**src/rtl/codec_init_seq.sv**
```systemverilog
// codec_init_seq: power-up configuration sequencer for the audio codec.
//
// After reset it waits PWR_WAIT cycles, then walks a fixed 9-entry table of
// codec register writes and hands each one to the I2C engine over a go/rdy
// handshake. NACKed or unaccepted writes are retried up to MAX_RETRY times;
// a write that never completes aborts at once. The I2S path stays muted until
// done is high.
//
// Ports:
//   clk       in   system clock
//   rst       in   asynchronous active-low reset
//   start     in   one-cycle pulse, re-runs the table from DONE or ERROR
//   i2c_rdy   in   engine idle/ready
//   i2c_nack  in   engine NACK flag, valid in the cycle i2c_rdy rises
//   i2c_go    out  one-cycle command strobe
//   i2c_dev   out  7-bit device address (constant DEV_ADDR)
//   i2c_data  out  {reg[6:0], val[8:0]} payload
//   busy      out  sequence in progress
//   done      out  all entries written successfully
//   err       out  sequence aborted
//   err_idx   out  table index that failed
module codec_init_seq #(
   parameter logic [6:0]  DEV_ADDR  = 7'h1A,
   parameter int unsigned PWR_WAIT  = 50000,
   parameter int unsigned GAP_CYC   = 64,
   parameter int unsigned ACC_TO    = 8,
   parameter int unsigned DONE_TO   = 65535,
   parameter int unsigned MAX_RETRY = 3
) (
   input  logic        clk,
   input  logic        rst,
   input  logic        start,
   input  logic        i2c_rdy,
   input  logic        i2c_nack,
   output logic        i2c_go,
   output logic [6:0]  i2c_dev,
   output logic [15:0] i2c_data,
   output logic        busy,
   output logic        done,
   output logic        err,
   output logic [3:0]  err_idx
);

   // One shared wait counter, wide enough for the longest of the four waits.
   localparam int unsigned Max1   = (PWR_WAIT > GAP_CYC) ? PWR_WAIT : GAP_CYC;
   localparam int unsigned Max2   = (ACC_TO > DONE_TO) ? ACC_TO : DONE_TO;
   localparam int unsigned CntMax = (Max1 > Max2) ? Max1 : Max2;
   localparam int unsigned CntW   = (CntMax < 1) ? 1 : $clog2(CntMax + 1);
   localparam int unsigned RetW   = (MAX_RETRY < 1) ? 1 : $clog2(MAX_RETRY + 1);

   // Terminal counts. Each wait ends on the cycle its counter reaches *Last,
   // and the counter never advances past it, so nothing can wrap.
   localparam logic [CntW-1:0] PwrLast  = CntW'(PWR_WAIT);
   localparam logic [CntW-1:0] GapLast  = CntW'((GAP_CYC == 0) ? 0 : GAP_CYC - 1);
   localparam logic [CntW-1:0] AccLast  = CntW'((ACC_TO == 0) ? 0 : ACC_TO - 1);
   localparam logic [CntW-1:0] DoneLast = CntW'((DONE_TO == 0) ? 0 : DONE_TO - 1);
   localparam logic [RetW-1:0] RetryMax = RetW'(MAX_RETRY);
   localparam logic [3:0]      IdxLast  = 4'd8;

   typedef enum logic [2:0] {
      StPwr,
      StIssue,
      StAccept,
      StXfer,
      StGap,
      StDone,
      StError
   } state_e;

   state_e          state_q;
   logic [CntW-1:0] cnt_q;
   logic [RetW-1:0] retry_q;
   logic [3:0]      idx_q;
   logic            ok_q;        // last attempt succeeded; GAP then advances idx
   logic            retry_left;

   assign i2c_dev    = DEV_ADDR;
   assign retry_left = (retry_q < RetryMax);

   // Register write table, {reg[6:0], val[8:0]}.
   function automatic logic [15:0] table_entry(input logic [3:0] i);
      logic [15:0] e;
      case (i)
         4'd0:    e = {7'h0F, 9'h000};
         4'd1:    e = {7'h06, 9'h010};
         4'd2:    e = {7'h02, 9'h079};
         4'd3:    e = {7'h03, 9'h079};
         4'd4:    e = {7'h04, 9'h012};
         4'd5:    e = {7'h05, 9'h000};
         4'd6:    e = {7'h07, 9'h002};
         4'd7:    e = {7'h08, 9'h000};
         4'd8:    e = {7'h09, 9'h001};
         default: e = 16'h0000;
      endcase
      return e;
   endfunction

   always_ff @(posedge clk or negedge rst) begin
      if (!rst) begin
         state_q  <= StPwr;
         cnt_q    <= '0;
         retry_q  <= '0;
         idx_q    <= '0;
         ok_q     <= 1'b0;
         i2c_go   <= 1'b0;
         i2c_data <= '0;
         busy     <= 1'b0;
         done     <= 1'b0;
         err      <= 1'b0;
         err_idx  <= '0;
      end else begin
         i2c_go <= 1'b0;
         unique case (state_q)
            StPwr: begin
               busy <= 1'b1;
               if (cnt_q >= PwrLast) begin
                  cnt_q   <= '0;
                  idx_q   <= '0;
                  retry_q <= '0;
                  state_q <= StIssue;
               end else begin
                  cnt_q <= cnt_q + 1'b1;
               end
            end

            StIssue: begin
               if (i2c_rdy) begin
                  i2c_go   <= 1'b1;
                  i2c_data <= table_entry(idx_q);
                  cnt_q    <= '0;
                  state_q  <= StAccept;
               end
            end

            // The first cycle here is the go cycle itself, where rdy is still
            // high; it counts towards the acceptance timeout.
            StAccept: begin
               if (!i2c_rdy) begin
                  cnt_q   <= '0;
                  state_q <= StXfer;
               end else if (cnt_q >= AccLast) begin
                  cnt_q <= '0;
                  if (retry_left) begin
                     retry_q <= retry_q + 1'b1;
                     ok_q    <= 1'b0;
                     state_q <= StGap;
                  end else begin
                     busy    <= 1'b0;
                     err     <= 1'b1;
                     err_idx <= idx_q;
                     state_q <= StError;
                  end
               end else begin
                  cnt_q <= cnt_q + 1'b1;
               end
            end

            StXfer: begin
               if (i2c_rdy) begin
                  cnt_q <= '0;
                  if (!i2c_nack) begin
                     ok_q    <= 1'b1;
                     state_q <= StGap;
                  end else if (retry_left) begin
                     retry_q <= retry_q + 1'b1;
                     ok_q    <= 1'b0;
                     state_q <= StGap;
                  end else begin
                     busy    <= 1'b0;
                     err     <= 1'b1;
                     err_idx <= idx_q;
                     state_q <= StError;
                  end
               end else if (cnt_q >= DoneLast) begin
                  // A hung engine is not retried.
                  cnt_q   <= '0;
                  busy    <= 1'b0;
                  err     <= 1'b1;
                  err_idx <= idx_q;
                  state_q <= StError;
               end else begin
                  cnt_q <= cnt_q + 1'b1;
               end
            end

            StGap: begin
               if (cnt_q >= GapLast) begin
                  cnt_q <= '0;
                  if (ok_q) begin
                     retry_q <= '0;
                     if (idx_q == IdxLast) begin
                        busy    <= 1'b0;
                        done    <= 1'b1;
                        state_q <= StDone;
                     end else begin
                        idx_q   <= idx_q + 1'b1;
                        state_q <= StIssue;
                     end
                  end else begin
                     // Retry: reissue the same entry.
                     state_q <= StIssue;
                  end
               end else begin
                  cnt_q <= cnt_q + 1'b1;
               end
            end

            StDone, StError: begin
               if (start) begin
                  cnt_q   <= '0;
                  idx_q   <= '0;
                  retry_q <= '0;
                  ok_q    <= 1'b0;
                  busy    <= 1'b1;
                  done    <= 1'b0;
                  err     <= 1'b0;
                  err_idx <= '0;
                  state_q <= StIssue;
               end
            end

            default: begin
               cnt_q   <= '0;
               state_q <= StPwr;
            end
         endcase
      end
   end

endmodule

```
**config.mk**
```make
export PLATFORM = ihp-sg13g2
export DESIGN_NAME = codec_init_seq
export DESIGN_NICKNAME = d
export VERILOG_FILES = /design/src/rtl/codec_init_seq.sv
export SDC_FILE = /design/constraint.sdc
export NUM_CORES = 1
export LEC_CHECK = 0
export ABC_AREA = 1
export BUFFER_PORTS_ARGS = -buffer_cell sg13g2_buf_2
export CAP_MARGIN = 20
export CORE_MARGIN = 20
export CORE_UTILIZATION = 51
export CTS_BUF_LIST = sg13g2_buf_16
export DETAILED_ROUTE_END_ITERATION = 10
export HOLD_SLACK_MARGIN = 0.15
export PLACE_DENSITY = 0.74
export SETUP_SLACK_MARGIN = 0.05
export SLEW_MARGIN = 20
export SYNTH_ARGS = -nofsm -noshare
export SYNTH_HDL_FRONTEND = slang
export SYNTH_SLANG_ARGS = --single-unit
```
**constraint.sdc**
```tcl
create_clock -name clk -period 1.35 [get_ports clk]
set_input_delay 0 -clock clk [delete_from_list [all_inputs] [get_ports clk]]
set_output_delay 0 -clock clk [all_outputs]
set_load 0.1 [all_outputs]
```
**ihp-sg13g2_excerpts/config.mk**
```make
# From ihp-sg13g2/config.mk (excerpt)
# A value set with ?= is a default, which the design's own settings replace.
export DONT_USE_CELLS += \
sg13g2_lgcp_1 \
sg13g2_sighold \
sg13g2_slgcp_1 \
sg13g2_dfrbp_2
export CORE_MARGIN ?= 17.5
export PLACE_DENSITY ?= 0.65
export MIN_ROUTING_LAYER    ?= Metal2
export MAX_ROUTING_LAYER    ?= Metal5
```
**ihp-sg13g2_excerpts/tech.lef**
```lef
# From ihp-sg13g2/lef/sg13g2_tech.lef (excerpt)
LAYER Metal2
  TYPE ROUTING ;
  DIRECTION VERTICAL ;
  PITCH 0.48 ;
  WIDTH 0.20 ;
END Metal2
LAYER Metal3
  TYPE ROUTING ;
  DIRECTION HORIZONTAL ;
  PITCH 0.42 ;
  WIDTH 0.20 ;
END Metal3
LAYER Metal4
  TYPE ROUTING ;
  DIRECTION VERTICAL ;
  PITCH 0.48 ;
  WIDTH 0.20 ;
END Metal4
LAYER Metal5
  TYPE ROUTING ;
  DIRECTION HORIZONTAL ;
  PITCH 0.42 ;
  WIDTH 0.20 ;
END Metal5
# From ihp-sg13g2/lef/sg13g2_stdcell.lef (excerpt)
SITE CoreSite
  CLASS CORE ;
  SIZE 0.48 BY 3.78 ;
END CoreSite
```
**ihp-sg13g2_excerpts/setRC.tcl**
```tcl
# From ihp-sg13g2/setRC.tcl (excerpt)
# Resistance in kohm and capacitance in pF, per um of wire. Final timing uses extracted values instead.
set_layer_rc -layer Metal2 -resistance 2.53519E-03 -capacitance 1.69121E-04
set_layer_rc -layer Metal3 -resistance 1.54329E-03 -capacitance 1.82832E-04
set_layer_rc -layer Metal4 -resistance 6.31424E-04 -capacitance 1.66454E-04
set_layer_rc -layer Metal5 -resistance 6.84051E-04 -capacitance 8.57431E-05
set_wire_rc -signal -resistance 2.07259E-03 -capacitance 1.73072E-04
set_wire_rc -clock -resistance 2.48603E-03 -capacitance 1.44812E-04
```
**ihp-sg13g2_excerpts/cells.lib**
```liberty
/* Excerpt of the cell library that the flow read, with its values unchanged. Cells: for some kinds
   of gate, the type with the most instances after synthesis (run 1). Some cells of the worst setup
   path after layout (run 1) are included. Some of that path's arcs have their delay table, in full.
   The other tables are samples, cut to their first index points. Other cells, attributes and tables
   are omitted. */
/* ihp-sg13g2/lib/sg13g2_stdcell_typ_1p20V_25C.lib */
library (sg13g2_stdcell_typ_1p20V_25C) {
  delay_model : table_lookup;
  capacitive_load_unit (1,pf);
  leakage_power_unit : "1pW";
  time_unit : "1ns";
  voltage_unit : "1V";
  nom_temperature : 25;
  nom_voltage : 1.2;
  operating_conditions (sg13g2_stdcell_typ_1p20V_25C) {
    process : 1;
    temperature : 25;
    voltage : 1.2;
  }
  lu_table_template (TIMING_DELAY_7x7ds1) {
    variable_1 : input_net_transition;
    variable_2 : total_output_net_capacitance;
  }
  power_lut_template (passive_POWER_7x1ds1) {
    variable_1 : input_transition_time;
  }
  cell (sg13g2_dfrbpq_1) {
    area : 48.9888;
    cell_leakage_power : 510.516;
    pin (Q) {
      direction : "output";
      function : "IQ";
    }
    pin (CLK) {
      direction : "input";
      capacitance : 0.00276968;
      internal_power () {
        rise_power (passive_POWER_7x1ds1) {
          index_1 ("0.0186, 0.0966");
          values ( \
            "0.0110468, 0.0106605" \
          );
        }
      }
    }
    pin (D) {
      direction : "input";
      capacitance : 0.00141962;
    }
    pin (RESET_B) {
      direction : "input";
      capacitance : 0.00508666;
    }
    ff (IQ,IQN) {
      clear : "RESET_B'";
      clocked_on : "CLK";
      next_state : "D";
    }
  }
  cell (sg13g2_inv_1) {
    area : 5.4432;
    cell_leakage_power : 63.0032;
    pin (Y) {
      direction : "output";
      function : "!(A)";
    }
    pin (A) {
      direction : "input";
      capacitance : 0.00286745;
    }
  }
  cell (sg13g2_nand2_1) {
    area : 7.2576;
    cell_leakage_power : 81.2456;
    pin (Y) {
      direction : "output";
      function : "!(A*B)";
    }
    pin (A) {
      direction : "input";
      capacitance : 0.00288593;
    }
    pin (B) {
      direction : "input";
      capacitance : 0.00297812;
    }
  }
  cell (sg13g2_nand2_2) {
    area : 10.8864;
    pin (Y) {
      direction : "output";
      function : "!(A*B)";
      timing () {
        related_pin : "A";
        timing_sense : negative_unate;
        timing_type : combinational;
        cell_fall (TIMING_DELAY_7x7ds1) {
          index_1 ("0.0186, 0.0966, 0.174, 0.3294, 0.6408, 1.263, 2.5074");
          index_2 ("0.001, 0.0468, 0.078, 0.1296, 0.216, 0.36, 0.6");
          values ( \
            "0.027759, 0.128487, 0.194985, 0.3049, 0.488909, 0.795165, 1.30555", \
            "0.0486642, 0.169885, 0.237191, 0.347275, 0.531201, 0.837848, 1.34838", \
            "0.0604594, 0.205843, 0.277278, 0.388975, 0.572965, 0.879277, 1.39052", \
            "0.0763355, 0.262417, 0.345925, 0.467489, 0.655471, 0.962134, 1.4726", \
            "0.099341, 0.346731, 0.452737, 0.598365, 0.809961, 1.12933, 1.64114", \
            "0.131764, 0.467953, 0.607116, 0.796369, 1.05556, 1.42464, 1.97195", \
            "0.178595, 0.631576, 0.82412, 1.07624, 1.41814, 1.88283, 2.53313" \
          );
        }
      }
    }
    pin (A) {
      direction : "input";
      capacitance : 0.00559162;
    }
    pin (B) {
      direction : "input";
      capacitance : 0.00571313;
    }
  }
  cell (sg13g2_nor2_1) {
    area : 7.2576;
    cell_leakage_power : 82.9235;
    pin (Y) {
      direction : "output";
      function : "!(A+B)";
    }
    pin (A) {
      direction : "input";
      capacitance : 0.00304068;
    }
    pin (B) {
      direction : "input";
      capacitance : 0.00291906;
    }
  }
  cell (sg13g2_o21ai_1) {
    area : 9.072;
    cell_leakage_power : 126.64;
    pin (Y) {
      direction : "output";
      function : "!((A1+A2)*B1)";
      timing () {
        related_pin : "A1";
        timing_sense : negative_unate;
        timing_type : combinational;
        cell_rise (TIMING_DELAY_7x7ds1) {
          index_1 ("0.0186, 0.0966, 0.174, 0.3294, 0.6408, 1.263, 2.5074");
          index_2 ("0.001, 0.0234, 0.039, 0.0648, 0.108, 0.18, 0.3");
          values ( \
            "0.0668415, 0.223627, 0.330984, 0.508018, 0.804765, 1.29807, 2.12143", \
            "0.0953483, 0.256032, 0.363672, 0.540956, 0.837477, 1.33134, 2.15476", \
            "0.113884, 0.283765, 0.391799, 0.569293, 0.86581, 1.36012, 2.18272", \
            "0.14018, 0.334521, 0.447091, 0.626565, 0.923634, 1.41808, 2.24234", \
            "0.177062, 0.419033, 0.545726, 0.737104, 1.04045, 1.5361, 2.35958", \
            "0.230108, 0.545586, 0.69841, 0.92049, 1.25197, 1.76604, 2.59242", \
            "0.311662, 0.729801, 0.929623, 1.20332, 1.59581, 2.17108, 3.04503" \
          );
        }
      }
    }
    pin (A1) {
      direction : "input";
      capacitance : 0.00337155;
    }
    pin (A2) {
      direction : "input";
      capacitance : 0.0033406;
    }
    pin (B1) {
      direction : "input";
      capacitance : 0.00320963;
    }
  }
}
```
======== Word-level counts from Yosys, hierarchy flattened ========
Memory sizes are Yosys's and may differ from the RTL's. A register that Yosys moved wholly into a read port is not among the register bits.
Cells that the tools add are included.
W data, S select, Z words.
operators by class
  add/subtract/negate cells ............... 3
  $lt $le $gt $ge ......................... 5
  eq/ne operators ......................... 21
  muxes and demuxes ....................... 76
  reductions and logical operators ........ 16
operators by type and width
  operator                 number
  $mux W16                 8
  $pmux W16 S6             1
  $mux W4                  11
  $ge A16 B16 Y1 const B   2
  $mux W3                  10
  $mux W1                  27
  $pmux W4 S3              2
  $mux W2                  11
  $ne A2 B2 Y1 const B     11
  $pmux W3 S6              1
  $reduce_and A6 Y1        3
  $reduce_and A9 Y1        2
  $add A16 B1 Y16 const B  1
  $ge A16 B3 Y1 const B    1
  $ge A16 B6 Y1 const B    1
  $pmux W2 S5              1
  $reduce_and A5 Y1        2
  $eq A3 B3 Y1 const B     3
  $ne A3 B3 Y1 const B     3
  $eq A3 B2 Y1 const B     2
  $pmux W1 S3              2
  $reduce_bool A3 Y1       2
  $pmux W1 S5              1
  $reduce_bool A5 Y1       1
  11 further kinds         12
storage, ports and cells
  flip-flop bits (word level) ............. 50
  bits in read-only memories .............. 160
  bits of input ports ..................... 5
  word-level logic and storage cells ...... 133
  memories kept ........................... 1
memories
  name             words  bits a word  read ports  clocked after Yosys merged registers in  wr ports  line  RTL
  (no name shown)  16     10           1           1                                        0         83    case (i)

======== Longest topological paths before layout ========
Gate-level depths: netlist (run 1).
  depth in word-level cells ............... 5
  gate-level depth with buffers ........... 12
  mapped depth without buffers ............ 12

======== Worst setup path after synthesis (run 1) ========
Ideal clock, no wire load.
  kind .................................... register to register
  from .................................... register state_q[0]
  to ...................................... register state_q[0]
  setup time .............................. 0.120 ns
  data arrival time ....................... 1.068 ns
  required time ........................... 1.230 ns
  path slack .............................. 0.162 ns
  cell stages (with the launch flop) ...... 12
  period minus slack after synthesis ...... 1.188 ns
  cell sequence ........................... dfrbpq_1 nand2_2 nand2_1 nor2_2 nand2_2 nand2_2 inv_4 nand3_1 nor2b_2 nand2_2 nand2_1 nand2_1
on the way
  cells in the longest elaborated chain, start to end .. 4
  elaborated cells on any way between the ends .. 16
ends and longest elaborated chain
  what                                line  RTL
  from (decl)                         70    state_e state_q;
  from (signal assigned)              100   state_q <= StPwr;
  from (signal assigned)              120   state_q <= StIssue;
  from (signal assigned)              131   state_q <= StAccept;
  $eq A3 B3 Y1                        113   unique case (state_q)
  $reduce_or A2 Y1                    113
  $ne A2 B2 Y1 (no source line)       -
  $reduce_and A6 Y1 (no source line)  -
Several ways; a longest one is shown, not always the timed one.
A chain may end at the register's enable or synchronous reset.

======== Worst setup path in the final report (run 1) ========
  from .................................... register cnt_q[10]
  to ...................................... register err_idx[1]
on the way
  cells in the longest elaborated chain, start to end .. 3
  elaborated cells on any way between the ends .. 5
ends and longest elaborated chain
  what                                                           line      RTL
  from (decl)                                                    71        logic [CntW-1:0] cnt_q;
  from (signal assigned)                                         122       cnt_q <= cnt_q + 1'b1;
  from (signal assigned)                                         154       cnt_q <= cnt_q + 1'b1;
  from (signal assigned)                                         182       cnt_q <= cnt_q + 1'b1;
  $ge A16 B16 Y1 or $ge A16 B3 Y1 (tied branches)                174, 141
  $ne A3 B3 Y1 (no source line) or $ne A2 B2 Y1 (tied branches)  -
  $reduce_and A6 Y1 (no source line) (*)                         -
  to (signal assigned)                                           150       err_idx <= idx_q;
  to (signal assigned)                                           171       err_idx <= idx_q;
  to (signal assigned)                                           179       err_idx <= idx_q;
  to (decl)                                                      41        output logic [3:0] err_idx
Every way passes the cells marked *; elsewhere a longest branch is shown, timed or not.

======== Cells and area after synthesis (run 1), for the excerpt's cell types ========
cells by type
  cell              number  area of all instances (µm²)
  nand2_1           77      558.8
  nor2_1            51      370.1
  dfrbpq_1          42      2057.5
  inv_1             41      223.2
  o21ai_1           23      208.7
  nand2_2           6       65.3
  other types (20)  103     974.2
  total             343     4457.8

======== Slew, load and delay along the final worst setup path (run 1) ========
Extracted parasitics: loads include the wires, and delays are computed at the effective capacitance, not at the whole load.
start of the path
  kind .................................... register to register
  launch clock arrival .................... 0.1601 ns
arcs
  cell      pins    edge in and out  input wire delay (ns)  input transition (ns)  fanout  load (pF)  cell delay (ns)
  dfrbpq_1  CLK->Q  rise->rise       0.0000                 0.0215                 4       0.0171     0.2043
  nand2_1   B->Y    rise->fall       0.0002                 0.0772                 2       0.0106     0.0972
  nor2_2    A->Y    fall->rise       0.0001                 0.0752                 2       0.0085     0.0805
  nand2_1   B->Y    rise->fall       0.0001                 0.0571                 1       0.0043     0.0620
  nor2_1    B->Y    fall->rise       0.0000                 0.0424                 1       0.0074     0.0816
  nor2_1    B->Y    rise->fall       0.0001                 0.0801                 2       0.0078     0.0602
  nor3_1    B->Y    fall->rise       0.0001                 0.0413                 2       0.0154     0.2073
  nand2_2   A->Y    rise->fall       0.0002                 0.2242                 3       0.0183     0.1253
  buf_8     A->X    fall->fall       0.0002                 0.0963                 8       0.0319     0.1110
  o21ai_1   A1->Y   fall->rise       0.0004                 0.0292                 1       0.0032     0.0864
end of the path
  data arrival time ....................... 1.2774 ns
  required time ........................... 1.3813 ns
  path slack .............................. 0.1038 ns

==> results of run 1 <==
==> synth_stat cells, drive strengths merged <==
cell type  instances
a21o               2
a21oi             20
a22oi              4
and2               4
and3               1
buf               15
dfrbpq            42
inv               42
nand2             83
nand2b             5
nand3             16
nand3b             1
nand4              3
nor2              56
nor2b              5
nor3              15
o21ai             23
tiehi              1
tielo              1
xnor2              3
xor2               1
==> flip-flops by register name, indices dropped and copies added (netlist names) <==
| signal | count |
|---|---|
| done | 1 |
| idx_q | 4 |
| err | 1 |
| state_q | 3 |
| err_idx | 4 |
| busy | 1 |
| ok_q | 1 |
| i2c_go | 1 |
| cnt_q | 16 |
| retry_q | 2 |
| i2c_data | 8 |
==> critical path, cell delays in order (launching register included) <==
cell      delay [ns]
dfrbpq_1        0.20
nand2_1         0.10
nor2_2          0.08
nand2_1         0.06
nor2_1          0.08
nor2_1          0.06
nor3_1          0.21
nand2_2         0.13
buf_8           0.11
o21ai_1         0.09
==> stage by stage <==
step	std cells	util	hold slack, ns	power, uW	worst slack, ns
finish	402	0.633	0.179	3200	0.104
global route	402	0.633	0.200	3260	0.0182
CTS	398	0.622	0.174	3210	0.0619
detailed placement	382	0.568	0.238	1820	0.0726
global placement	382	0.568	0.244	1810	0.0463
floorplan	354	-	0.0970	1790	0.162
==> worst paths after layout <==
check	startpoint	end	slack (ns)	cells after the start
worst min register to register	i2c_data[4]	i2c_data[4]	0.30	2
min in group asynchronous	rst	err	0.43	2
worst min-delay path	i2c_nack	ok_q	0.18	5
worst max register to register	cnt_q[10]	err_idx[1]	0.10	9
worst max-delay path	cnt_q[10]	err_idx[1]	0.10	9
max in group asynchronous	rst	i2c_data[12]	0.49	4
==> layer usage <==
metal,GRT usage,part of all wire
Metal2,0.163,0.52
Metal3,0.100,0.45
Metal4,0,0.028
Metal5,0,0
==> where the power goes <==
part / switching [uW] / internal (uW) / total, uW
logic: 135 / 16.9 / 152
clock network: 410 / 981 / 1390
registers: 3.28 / 1650 / 1650
total: 548 / 2650 / 3200
==> logic make-up (layout without fill, tap and decap cells) <==
logic type,Yosys count,count (layout),synth area share
AOI/OAI and AO/OA,49,49,0.103
buffers and inverters,57,105,0.0769
xor gates and xnor gates,4,4,0.0130
other,2,13,0.00326
DFF,42,42,0.462
and+or+nand+nor,189,189,0.342
==> area by class of cell <==
class / instances / share of cell area
flip-flops and latches: 42 / 0.386
inverters: 42 / 0.0438
clock inverters: 6 / 0.00611
clock buffers: 9 / 0.0764
repair buffers: 48 / 0.0781
tie cells: 13 / 0.0177
multi-input cells: 242 / 0.392
==> what timing repair did <==
item / 4_1_cts / 5_1_grt
endpoints found under the hold margin: 1 / 0
setup endpoints to repair: 0 / 28
hold buffers: 1 / 0
setup buffers: 0 / 4
resized for setup: 0 / 16
==> qor.txt, run 1 <==
Core area: 8450 um2
Placer Congestion: 0.494
Grt ovf: 0
Count of different cell masters after synthesis: 26
Clock buffer depth: 2
Sequential cell area: 2060 um2
Final WL: 7.96 mm
Total track usage: 0.0637
Layout cell share with drive strength beyond 1: 0.157
Router iterations before antenna repair: 4
Final Skew: 0.00376 ns
DR vias: 2,256
Fillcell total: 458
Post-route Metal2 wirelength: 4.15 mm
Post-synth top area cell: dfrbpq_1
CTS H-Tree Depth: 3
DRT iter0 DRCs: 131
Synth top area share: 0.462
Final instance area: 5340 um2
CTS buffer count: 9
CTS tree: done
Most frequent cells in the layout: 70 x nand2_1, 48 x nor2_1, 47 x inv_1
First-pass GRT wire length: 12.6 mm
Cell row count: 24
I/O pin count: 36
Most common cell after layout, fill and taps aside: nand2_1
WL Metal3: 3.59 mm
Worst Path Required: 1.38 ns
CP Class: register to register
Sequential share of the synthesized area: 0.462
DP HPWL: 6.27 mm
Wire length on Metal4: 226 um
Wire per inst: 19.8 um
CP Capture Type: register
Syn Area/Cell: 13.0 um2
Initial antenna violation count: 0
Pwr dens: 598 nW/um2
Total clock sinks: 42
Post-DP Area: 4800 um2
DIE HEIGHT: 133 um
Min cycle time layout: 1.25 ns
Final nets: 403
Pins over their fanout limit: 0
Critical path peak fanout: 8
Synth Register Bits: 42
ANT nets after route: 0
Final Setup Violations: 0
Final period util: 0.923
Max capacitance violation total: 0
Number of global-route vias before repair: 2,158
Largest net degree at the start of global routing: 9
Setup crit start kind: register
CP arrival: 1.28 ns
Ant diodes: 0
Later-pin clock latency in the skew report: 0.16 ns
Remaining DRCs: 0
Die X: 133 um
Relative slew slack: 0.910
Ys Warns: 1
Area occupied by multi-input gates: 2090 um2
Worst min path class: input port to register
Synth-to-layout area growth: 19.9%
Root Driver: buf_16
Post-Synthesis Cells: 343
Setup TNS Final: 0 ns
Drt via density: 5.61
Leak: 0.222 uW
Clock transition at the registers of the reported paths: 0.02 ns
Worst slew pin tran: 0.226 ns
Max Clk Rate: 0.802 GHz
Post-Synthesis Cell Area: 4460 um2
RSZ-0062 raised after global routing: yes
Top post-synthesis cells by area: dfrbpq_1 46%, nand2_1 13%, nor2_1 8.3%
# Taps: 0
Die area: 17,800 um2
Number of port buffers: 22
Status: completed
Slew Viols, Final: 0
Initial Util: 0.528
Final count of hold timing violations: 0
Maximum vdd ir drop: 0.00876 V
Note: power is estimated with default switching activity, not from simulation.
==> run 2, diff against run 1 <==
--- a/config.mk
+++ b/config.mk
@@ -6,14 +6,14 @@
 export NUM_CORES = 1
 export LEC_CHECK = 0
 export ABC_AREA = 1
-export BUFFER_PORTS_ARGS = -buffer_cell sg13g2_buf_2
+export BUFFER_PORTS_ARGS = -buffer_cell sg13g2_buf_4
 export CAP_MARGIN = 20
 export CORE_MARGIN = 20
-export CORE_UTILIZATION = 51
+export CORE_UTILIZATION = 58
 export CTS_BUF_LIST = sg13g2_buf_16
 export DETAILED_ROUTE_END_ITERATION = 10
 export HOLD_SLACK_MARGIN = 0.15
-export PLACE_DENSITY = 0.74
+export PLACE_DENSITY = 0.83
 export SETUP_SLACK_MARGIN = 0.05
 export SLEW_MARGIN = 20
 export SYNTH_ARGS = -nofsm -noshare
==> qor.txt, run 2 (same netlist as run 1, synthesis figures left out) <==
Status: completed
CTS buffer count: 9 (unchanged)
Clock transition at the registers of the reported paths: 0.02 ns (about the same)
Total clock sinks: 42 (unchanged)
Final Skew: 0.00182 ns (-0.00194 ns)
Grt ovf: 0 (unchanged)
CP arrival: 1.27 ns (about the same)
First-pass GRT wire length: 12.9 mm (+2.2%)
CTS tree: done
Max reg flops: 16 (unchanged)
Largest net degree at the start of global routing: 9 (unchanged)
Maximum vdd ir drop: 0.00761 V (-13%)
Core area: 7260 um2 (-14%)
Placer Congestion: 0.528 (+6.8%)
Wire per inst: 20.7 um (+4.4%)
Clock buffer depth: 2 (unchanged)
Critical path peak fanout: 8 (unchanged)
Top Registers: cnt_q: 16 flops, i2c_data: 8 flops
Number of global-route vias before repair: 2,152 (-0.28%)
Final WL: 8.62 mm (+8.3%)
Total track usage: 0.0708 (+0.00711)
Final count of hold timing violations: 0 (unchanged)
Drt via density: 5.60 (-0.14%)
DRT iter0 DRCs: 159 (+21%)
Hold path cells: 5 (unchanged)
Most common cell after layout, fill and taps aside: nand2_1
Pins over their fanout limit: 0 (unchanged)
Initial Util: 0.614 (+0.0859)
Final Setup Violations: 0 (unchanged)
Pwr dens: 566 nW/um2 (-5.4%)
Final nets: 418 (+3.7%)
Setup TNS Final: 0 ns (unchanged)
Later-pin clock latency in the skew report: 0.16 ns (about the same)
Max layer used: Metal4
Synth-to-layout area growth: 26.9%
Cell row count: 22 (-8.3%)
# Taps: 0 (unchanged)
Relative slew slack: 0.899 (-0.0111)
Worst Path Required: 1.37 ns (about the same)
Layout cell share with drive strength beyond 1: 0.225 (+0.0687)
DIE HEIGHT: 128 um (-4.4%)
DR vias: 2,337 (+3.6%)
Biggest register: cnt_q
Router iterations before antenna repair: 4 (unchanged)
ANT nets after route: 0 (unchanged)
Setup crit start kind: register
Ant diodes: 0 (unchanged)
Total Power: 3200 uW (+0.13%)
Slew Viols, Final: 0 (unchanged)
I/O pin count: 36 (unchanged)
Die X: 128 um (-4.4%)
Wire length on Metal4: 256 um (+13%)
Number of port buffers: 22 (unchanged)
Remaining DRCs: 0 (unchanged)
Leak: 0.138 uW (-38%)
CP Capture Type: register
Die area: 16,300 um2 (-8.5%)
Reg2Reg Depth: 8 (-1)
DP HPWL: 6.35 mm (+1.3%)
Post-route Metal2 wirelength: 4.73 mm (+14%)
Most frequent cells in the layout: 62 x nand2_1, 46 x nor2_1, 42 x inv_1
Root Driver: buf_16
Initial antenna violation count: 0 (unchanged)
CP Class: register to register
Worst min path class: input port to register
CTS H-Tree Depth: 3 (unchanged)
Min cycle time layout: 1.25 ns (+0.00347 ns)
Max Clk Rate: 0.800 GHz (-0.28%)
WL Metal3: 3.63 mm (+1.2%)
Worst slew pin tran: 0.253 ns (+0.0278 ns)
Final period util: 0.926 (+0.00257)
RSZ-0062 raised after global routing: yes
Max capacitance violation total: 0 (unchanged)
## run 2: changes by cell type in the layout (fill, tap and decap cells not counted), moves of 5 or more
cell / before / now
inv_2: 0 / 5
dfrbpq_1: 39 / 26
buf_2: 24 / 3
buf_4: 0 / 23
inv_1: 47 / 42
nand2_1: 70 / 62
buf_1: 22 / 35
dfrbpq_2: 3 / 16
nand2_2: 13 / 21
## run 2: what timing repair did
item	4_1_cts	5_1_grt
pin swaps	0	18
endpoints found under the setup margin	7	29
setup buffers	0	21
endpoints found under the hold margin	3	0
hold buffers	2	0
resized for setup	2	45
## run 2: per-layer routing
metal,up-vias,global-route usage
Metal4,0,0
Metal3,44,0.107
Metal5,-,0
Metal1,1248,-
Metal2,1045,0.186
## run 2: final timing paths
check	slack, ns	endpoint	from
worst max-delay path	0.10	idx_q[3]	cnt_q[0]
worst min-delay path	0.18	ok_q	i2c_nack
worst max register to register	0.10	idx_q[3]	cnt_q[0]
worst min register to register	0.30	i2c_data[4]	i2c_data[4]
max in group asynchronous	0.50	i2c_data[12]	rst
min in group asynchronous	0.40	cnt_q[4]	rst
## run 2: worst max-delay path: stages, from the launching register on
cell and delay, ns:
dfrbpq_1 0.21, nand2_2 0.08, nor2_2 0.09, nand3_1 0.17, nand3_1 0.13, nand2_1 0.10, inv_2 0.06, nand2_2 0.14
o21ai_1 0.13
## run 2: where the power goes
part | switching [uW] | internal, uW
logic | 135 | 25.7
clock network | 402 | 981
registers | 3.71 | 1650
## run 2: area by class of cell
type | count | area, um2
clock buffer | 9 | 408
clock inverter | 6 | 32.7
fill | 322 | 1610
inverter | 42 | 243
multi-input combinational | 242 | 2140
sequential | 42 | 2090
tie | 13 | 94.3
timing repair buffer | 63 | 648
## run 2: metrics by stage
step	setup WS (ns)	cell area (um2)	hold slack, ns	cells	util
5_1_grt	0.00226	5660	0.215	417	0.779
6_report	0.100	5660	0.183	417	0.779
2_1_floorplan	0.162	4540	0.0970	354	-
4_1_cts	0.0671	5370	0.170	396	0.739
3_3_place_gp	0.0409	4890	0.192	379	0.673
3_5_place_dp	0.0235	4890	0.192	379	0.673
